==> src/rtl/axis_serializer.sv <==
`default_nettype none
// ============================================================================
// Module   : axis_serializer
// Purpose  : Splits one wide AXI-stream word into BYTES narrow beats, LSB first.
// Revision : 1.0
// ============================================================================
module axis_serializer #(
  parameter int WIDTH      = 8,
  parameter int BYTES      = 4,
  parameter int SIZE_WIDTH = 3
) (
  input  logic                   clock,
  input  logic                   reset,
  input  logic [BYTES*WIDTH-1:0] idata,
  input  logic                   ivalid,
  output logic                   iready,
  output logic [WIDTH-1:0]       odata,
  output logic                   ovalid,
  output logic                   olast,
  input  logic                   oready,
  output logic [SIZE_WIDTH-1:0]  size
);

  logic [BYTES*WIDTH-1:0] shift_q, shift_d;
  logic [SIZE_WIDTH-1:0]  size_q, size_d;
  logic                   olast_q, olast_d;
  logic                   w_in_fire;
  logic                   w_out_fire;

  assign ovalid     = (size_q != '0);
  // oready feeds iready so the next word can load on the cycle the last beat leaves
  assign iready     = (size_q == '0) || ((size_q == SIZE_WIDTH'(1)) && oready);
  assign w_in_fire  = ivalid && iready;
  assign w_out_fire = ovalid && oready;

  always_comb begin
    shift_d = shift_q;
    size_d  = size_q;
    olast_d = olast_q;
    if (w_in_fire) begin
      shift_d = idata;
      size_d  = SIZE_WIDTH'(BYTES);
      olast_d = 1'b0;
    end else if (w_out_fire) begin
      shift_d = shift_q >> WIDTH;
      size_d  = size_q - SIZE_WIDTH'(1);
      olast_d = (size_q == SIZE_WIDTH'(2));
    end
  end

  always_ff @(posedge clock or posedge reset) begin
    if (reset) begin
      shift_q <= '0;
      size_q  <= '0;
      olast_q <= 1'b0;
    end else begin
      shift_q <= shift_d;
      size_q  <= size_d;
      olast_q <= olast_d;
    end
  end

  assign odata = shift_q[WIDTH-1:0];
  assign olast = olast_q;
  assign size  = size_q;

endmodule
`default_nettype wire
==> config.mk <==
export PLATFORM = asap7
export DESIGN_NAME = axis_serializer
export DESIGN_NICKNAME = d
export VERILOG_FILES = /design/src/rtl/axis_serializer.sv
export SDC_FILE = /design/constraint.sdc
export NUM_CORES = 1
export LEC_CHECK = 0
export BUFFER_PORTS_ARGS = -buffer_cell BUFx2_ASAP7_75t_R
export CORE_ASPECT_RATIO = 0.5
export CORE_MARGIN = 2.5
export CORE_UTILIZATION = 53
export CORNER = TC
export CTS_BUF_LIST = BUFx2_ASAP7_75t_R BUFx4_ASAP7_75t_R BUFx8_ASAP7_75t_R
export CTS_CLUSTER_SIZE = 24
export DETAILED_ROUTE_END_ITERATION = 12
export GPL_TIMING_DRIVEN = 0
export PLACE_DENSITY = 0.8
export SLEW_MARGIN = 20
export SYNTH_ARGS = -nofsm -noshare
export SYNTH_HDL_FRONTEND = slang
export SYNTH_SLANG_ARGS = --single-unit
==> constraint.sdc <==
# times in ps, capacitances in fF
create_clock -name clock -period 240 [get_ports clock]
set_clock_uncertainty 5 [all_clocks]
set_input_delay 60 -clock clock [delete_from_list [all_inputs] [get_ports clock]]
set_output_delay 60 -clock clock [all_outputs]
set_load 10 [all_outputs]
== Yosys cells after proc, flatten, opt, wreduce, memory -nomap -nowiden ==
Index checks and enable logic that the tools add are counted.

* Bits in registers: 36
* Input port bits: 36
* Word-level logic and storage cells: 19

* Add/subtract/negate cells: 1
* Equal/unequal tests: 2
* Multiplexer cells: 6
* Reductions and logical operators: 7

{| class="wikitable"
|+ Operators by type and width
! kind !! number
|-
| 32-bit two-way mux || 2
|-
| 3-bit two-way mux || 2
|-
| 3-bit by 1-bit == test with 1-bit output (second input constant) || 1
|-
| 3-bit by 2-bit == test with 1-bit output (second input constant) || 1
|-
| 1-bit logical AND || 3
|-
| 3-bit logical NOT || 1
|-
| 3-bit nonzero test || 1
|-
| 3-bit by 1-bit subtractor with 3-bit output (second input constant) || 1
|-
| 1-bit two-way mux || 2
|-
| 2-bit nonzero test || 1
|-
| 1-bit logical OR || 1
|}

== Longest topological paths before layout ==
Gate-level depths: netlist of the first run.

* Depth after elaboration: 5
* Mapped depth: 6

== Least setup slack after synthesis of the first run ==
No wires, ideal clock.

* Path type: reg2reg
* From: register size_q[2], in the netlist size[2]
* To: register shift_q[2]
* Library setup time: 19.2 ps
* Arrival time: 237.6 ps
* Required time: 215.8 ps
* Slack: -21.8 ps
* Cell stages (with the launch flop): 5
* Buffers on the path: 1
* Period minus slack after synthesis: 261.8 ps
* Path through: DFFASRHQNx1 OA211x2 BUFx2 NAND3x1 AO31x2

* Longest elaborated chain between the ends: 5
* Elaborated cells between the ends (all ways): 9

{| class="wikitable"
|+ RTL lines
! element !! line !! source
|-
| from (decl) || 25 || <nowiki>logic [SIZE_WIDTH-1:0] size_q, size_d;</nowiki>
|-
| from (signal assigned) || 58 || <nowiki>size_q <= size_d;</nowiki>
|-
| 3-bit by 1-bit == test with 1-bit output || 32 || <nowiki>assign iready = (size_q == '0) || ((size_q == SIZE_WIDTH'(1)) && oready);</nowiki>
|-
| 1-bit logical AND || 32 ||
|-
| 1-bit logical OR * || 32 ||
|-
| named net iready || 16 || <nowiki>output logic iready,</nowiki>
|-
| 1-bit logical AND * || 33 || <nowiki>assign w_in_fire = ivalid && iready;</nowiki>
|-
| 32-bit two-way mux / 2-bit nonzero test (equally long branches) || -- ||
|-
| to (signal assigned) || 57 || <nowiki>shift_q <= shift_d;</nowiki>
|-
| to (decl) || 24 || <nowiki>logic [BYTES*WIDTH-1:0] shift_q, shift_d;</nowiki>
|}

Mark *: on every way through the listed nets, which the timed path passes. The rest lies on a longest branch.
A chain may end at the register's enable or synchronous reset.

== Worst setup path after layout of the first run ==
* From: register size_q[0], in the netlist size[0]
* To: output port iready

* Longest elaborated chain between the ends: 3
* Elaborated cells between the ends (all ways): 4

{| class="wikitable"
|+ RTL lines
! element !! line
|-
| 3-bit by 1-bit == test with 1-bit output || 32
|-
| 1-bit logical AND || 32
|-
| 1-bit logical OR * || 32
|-
| to (decl) || 16
|}

Mark *: on every way between the ends. The rest lies on a longest branch, timed or not.

==> metrics.txt, run 1 <==
status finished, violations left; violated checks negative setup slack; H-Tree Depth 2; sequential area share after synthesis 37.4%; number of hold violations in the final report 0; Max transition margin 47.2%; crit-path cells BUFx6f, OA211x2, BUFx6f, BUFx12f; Final setup violation count 39; FF-to-FF setup slack -44 ps; Post-Route Utilization 79.9%; Syn Inst Count 226; Worst Path Arrival 221 ps; Site Rows 20; Hold Path Origin idata[24]; core area 63.0 sq um; power per standard cell area 28900 nW/um^2; R2R depth 9; Max Root-Sink Buffers 2; die width 16.7 um; VDD IR max 8.83 mV; Area Growth Syn to Fin 38.0%; largest net degree at the start of global routing 37; Slew Viols, Final 0; R2R Path Start size[2]; number of max-cap violations 0; DP Cell Count 350; io pins 50; Synth Area per Inst 0.161 sq um; Worst Setup End Kind output pin; CTS tree built; Filler Cell Count 255; Finished Layout Cells 387; Initial Util 57.9%; Hold Path Class input pin to register; placed instance area 43.3 sq um; post-synthesis register bit count 36; first-pass GRT wire length 1420 um; post-detail-place hpwl 618 um; antenna diode count 0; Slowest-stage cell, CP DFFASRHQNx1; R2R Path End shift_q[31]; startpoint type of the worst setup path register; clock network power share 8.1%; Flop pwr share 23.9%; clock slew at reported path FFs 22 ps; Gate power share 68.1%; Design Power 1.45 mW; global route overflow 0; Min-Delay Endpoint shift_q[24]; cell-internal power 868 uW; CTS sink count 36; Die Footprint 182 sq um; Tmin final 286 ps; WS Path Type register to output pin; Vias 2759; Tot GR Track Use 6.15%; vias in the first global route 2642; Root Driver BUFx4; Iter 0 DRT Violations 49; worst-path fanout max 3; DRC Markers 0; P_leak 40.0 nW; worst setup path start size[0]; via/cell ratio 7.13; Final #Nets 382; First-pass DRT Iterations 3; Period Utilization, post-route 119%; die height 10.9 um; setup TNS -1330 ps; Hold Path Stages 2; Net Sw Frac 40.2%; Final GP Congestion 0.554; share of layout cells above drive strength 1 49.9%; M4 routed wirelength 145 um; synth warn 1; Worst path most repeated cell BUFx6f; critical path required time 175 ps; Place WS -33.7 ps; actual slew at the worst max-slew pin 169 ps; Synth Cell Area 36.5 sq um; Routed Wire Length 954 um; fin area 50.3 sq um; synth unique cells 23; DRT antenna net count 0; worst skew pair latency 56 ps; sw power 584 uW; Fmax 3500 MHz; DR WL M3 421 um; CTS Buf Count 5; PnR worst setup slack -45.6 ps; DR WL/cell 2.47 um; # port buffers 49; RSZ-0062 raised after global routing true; CP peak stage delay 62 ps; WL M2 317 um; Min Hold Slack 19.9 ps
how the worst max path moves through the flow:
stage / to / slack, ps / cells after the start
finish: iready / -46 / 4
global route: shift_q[31] / -50 / 9
CTS: iready / -43 / 4
detailed placement: iready / -34 / 3
global placement: iready / -33 / 3
floorplan: shift_q[0] / -7 / 5
worst max-delay path, delay by kind of cell (launching register included):
kind,cells,cell delay [ps]
compound gates,1,35
flops,1,62
buf+inv,3,65
Yosys cell counts:
master	instances	area share, %
NAND2x1	1	0.24
NAND3x2	1	0.80
AND3x1	23	5.5
BUFx6f	3	1.2
OA31x2	23	14
TIEHIx1	1	0.12
BUFx4f	3	0.96
AO21x1	5	1.2
AO32x1	8	2.6
NAND3x1	1	0.44
BUFx3	5	1.2
AOI211x1	1	0.48
AO31x2	1	0.64
AO211x2	23	15
INVx1	39	4.7
OAI22x1	1	0.40
OA211x2	2	0.64
OA21x2	1	0.28
BUFx2	21	4.2
AND4x1	2	0.56
AOI21x1	24	7.7
DFFASRHQNx1	36	37
OR4x1	1	0.28
logic make-up (layout without fill, tap and decap cells):
family	count (synthesis)	count (layout)	share of synthesized area, %
AO/OA/AOI/OAI	89	89	42.4
buffers and inverters	71	157	12.2
flip-flops	36	36	37.4
AND/OR/NAND/NOR	29	29	7.84
other	1	36	0.120
sequential cells by signal (all words and copies together) (netlist names):
register	cells
olast	1
shift_q	32
size	3
layout make-up:
type | count | area, sq um | share of cell area [%]
multi-input combinational | 118 | 18.3 | 36.4
sequential | 36 | 13.6 | 27.1
timing repair buffer | 85 | 9.42 | 18.7
buffer | 25 | 3.53 | 7.01
inverter | 39 | 1.84 | 3.65
tie | 36 | 1.57 | 3.13
tap | 40 | 1.17 | 2.32
clock buffer | 8 | 0.831 | 1.65
routing by layer:
metal,part of all wire (%),track usage [%],vias up
M7,0,0,-
M6,0,0,0
M5,7.1,3.39,4
M4,15,2.63,40
M3,44,10.7,242
M2,33,13.6,1478
M1,-,-,995
power groups by stage:
stage | clock network [mW] | logic (mW) | registers [mW]
after floorplan | 0 | 0.628 | 0.350
after global placement | 0 | 0.715 | 0.356
after detailed placement | 0 | 0.726 | 0.357
after CTS | 0.119 | 0.948 | 0.344
after global routing | 0.124 | 1.02 | 0.351
final | 0.117 | 0.988 | 0.347
repair_timing:
item,in CTS,in global routing
hold buffers,0,0
resized for setup,72,14
endpoints found under the setup margin,44,47
cloned,4,1
setup buffers,27,4
pin swaps,24,3
cells in the final DEF (no fill, tap or decap), drive strengths merged:
cell,n
OAI22,1
BUF,118
AO32,8
NAND2,1
NAND3,2
OA31,23
AOI21,24
OR4,1
AO31,1
OA21,1
TIEHI,36
AO21,5
AO211,23
INV,39
DFFASRHQN,36
OA211,2
AND4,2
AOI211,1
AND3,23
Note: power is estimated with default switching activity, not from simulation.
==> run 2, diff against run 1 <==
--- a/config.mk
+++ b/config.mk
@@ -7,7 +7,7 @@
 export LEC_CHECK = 0
 export BUFFER_PORTS_ARGS = -buffer_cell BUFx2_ASAP7_75t_R
 export CORE_ASPECT_RATIO = 0.5
-export CORE_MARGIN = 2.5
+export CORE_MARGIN = 1
 export CORE_UTILIZATION = 53
 export CORNER = TC
 export CTS_BUF_LIST = BUFx2_ASAP7_75t_R BUFx4_ASAP7_75t_R BUFx8_ASAP7_75t_R
==> metrics.txt, run 2 (synthesized netlist as in run 1, its figures left out) <==
status finished, violations left (unchanged); violated checks negative setup slack (unchanged); Slew Viols, Final 0 (unchanged); max reg flops 32 (unchanged); DRC Markers 0 (unchanged); Site Rows 21 (was 20); Die Footprint 108 sq um (was 182 sq um); commonest cells after routing, fill and taps aside BUFx2 (46), DFFASRHQNx1 (36), TIEHIx1 (36) (was BUFx2 (50), DFFASRHQNx1 (36), TIEHIx1 (36)); actual slew at the worst max-slew pin 170 ps (was 169 ps); Vias 2672 (was 2759); Max Root-Sink Buffers 2 (unchanged); core area 66.1 sq um (was 63.0 sq um); largest net degree at the start of global routing 37 (unchanged); Min Hold Slack 18.6 ps (was 19.9 ps); Final setup violation count 39 (unchanged); Hold Path Class input pin to register (unchanged); Tmin final 288 ps (was 286 ps); first-pass GRT wire length 1300 um (was 1420 um); M4 routed wirelength 95 um (was 145 um); Max transition margin 46.8% (was 47.2%); Worst Path Arrival 223 ps (was 221 ps); clock slew at reported path FFs 24 ps (was 22 ps); critical path required time 175 ps (about the same); P_leak 37.1 nW (was 40.0 nW); antenna diode count 0 (unchanged); PnR worst setup slack -48.4 ps (was -45.6 ps); share of layout cells above drive strength 1 49.4% (was 49.9%); io pins 50 (unchanged); DRT antenna net count 0 (unchanged); DR WL M3 399 um (was 421 um); Final #Nets 379 (was 382); WS Path Type register to output pin (unchanged); CTS Buf Count 5 (unchanged); vias in the first global route 2606 (was 2642); global route overflow 0 (unchanged); Post-Route Utilization 74.4% (was 79.9%); Period Utilization, post-route 120% (was 119%); number of max-cap violations 0 (unchanged); Tot GR Track Use 9.66% (was 6.15%); Post-CTS Hold Buffers 0 (unchanged); die width 13.7 um (was 16.7 um); die height 7.87 um (was 10.9 um); CTS tree built (unchanged); worst skew pair latency 56 ps (about the same); commonest non-fill, non-tap cell in the layout BUFx2 (unchanged); DR WL/cell 2.12 um (was 2.47 um); Initial Util 55.1% (was 57.9%); FF-to-FF setup slack -42 ps (was -44 ps); Final GP Congestion 0.528 (was 0.554); Root Driver BUFx4 (unchanged); power per standard cell area 28600 nW/um^2 (was 28900 nW/um^2); via/cell ratio 6.92 (was 7.13); RSZ-0062 raised after global routing true (unchanged); First-pass DRT Iterations 3 (unchanged); Fmax 3470 MHz (was 3500 MHz); post-detail-place hpwl 553 um (was 618 um); Worst Setup End Kind output pin (unchanged); Largest Register shift_q (unchanged); Area Growth Syn to Fin 34.9% (was 38.0%); worst-path fanout max 3 (unchanged); Routed Wire Length 819 um (was 954 um); WL M2 291 um (was 317 um); Design Power 1.41 mW (was 1.45 mW); H-Tree Depth 2 (unchanged); Iter 0 DRT Violations 52 (was 49); VDD IR max 9.49 mV (was 8.83 mV); # port buffers 49 (unchanged); number of hold violations in the final report 0 (unchanged); startpoint type of the worst setup path register (unchanged); CTS sink count 36 (unchanged)
==> run 2: changes by cell type in the layout (fill, tap and decap cells not counted), sizes merged <==
| cell | previous run | this run |
|---|---|---|
| BUF | 118 | 112 |
| INV | 39 | 42 |
==> run 2: final timing paths <==
kind | start | endpoint | cells after the start
worst max-delay path | size[0] | iready | 4
worst min-delay path | idata[24] | shift_q[24] | 2
worst max register to register | size[0] | shift_q[1] | 8
worst min register to register | olast | olast | 2
max in group asynchronous | reset | shift_q[28] | 2
min in group asynchronous | reset | shift_q[1] | 2
==> run 2: layout make-up <==
type	instances	area, sq um
tie cells	36	1.57
multi-input cells	118	18.3
plain buffers	24	3.13
clock buffers	5	0.510
flip-flops and latches	36	13.6
fillers	277	16.9
clock inverters	3	0.219
inverters	39	1.85
repair buffers	83	8.73
well taps	42	1.22
==> run 2: where the power goes <==
part | switching, mW | internal (mW) | leakage, nW
sequential | 0.0522 | 0.291 | 6.23
clock | 0.0641 | 0.0425 | 0.827
combinational | 0.462 | 0.498 | 30.1
total | 0.579 | 0.831 | 37.1
==> run 2: timing repair <==
action                                  4_1_cts  5_1_grt
resized for setup                            65       18
pin swaps                                     6        1
cloned                                        3        0
endpoints found under the setup margin       45       48
setup buffers                                25        7
==> run 2: worst max-delay path, stage by stage (launching register included) <==
cell and delay (ps):
DFFASRHQNx1 64, BUFx6f 24, OA211x2 35, BUFx6f 21, BUFx12f 20
==> run 2: routing by layer <==
layer	share of wire, %	track usage, %
M3	49	20.4
M4	12	3.08
M2	36	21.0
M6	0	0
M7	0	0
M5	4.0	2.70
==> run 2: through the flow <==
stage | TNS, ps | area (sq um) | cells | setup slack [ps]
detailed placement | -691 | 43.3 | 352 | -33.5
global route | -1563 | 49.2 | 386 | -54.1
floorplan | -161 | 38.5 | 261 | -7.10
finish | -1369 | 49.2 | 386 | -48.4
CTS | -907 | 48.4 | 388 | -47.2
global placement | -626 | 43.3 | 352 | -32.2
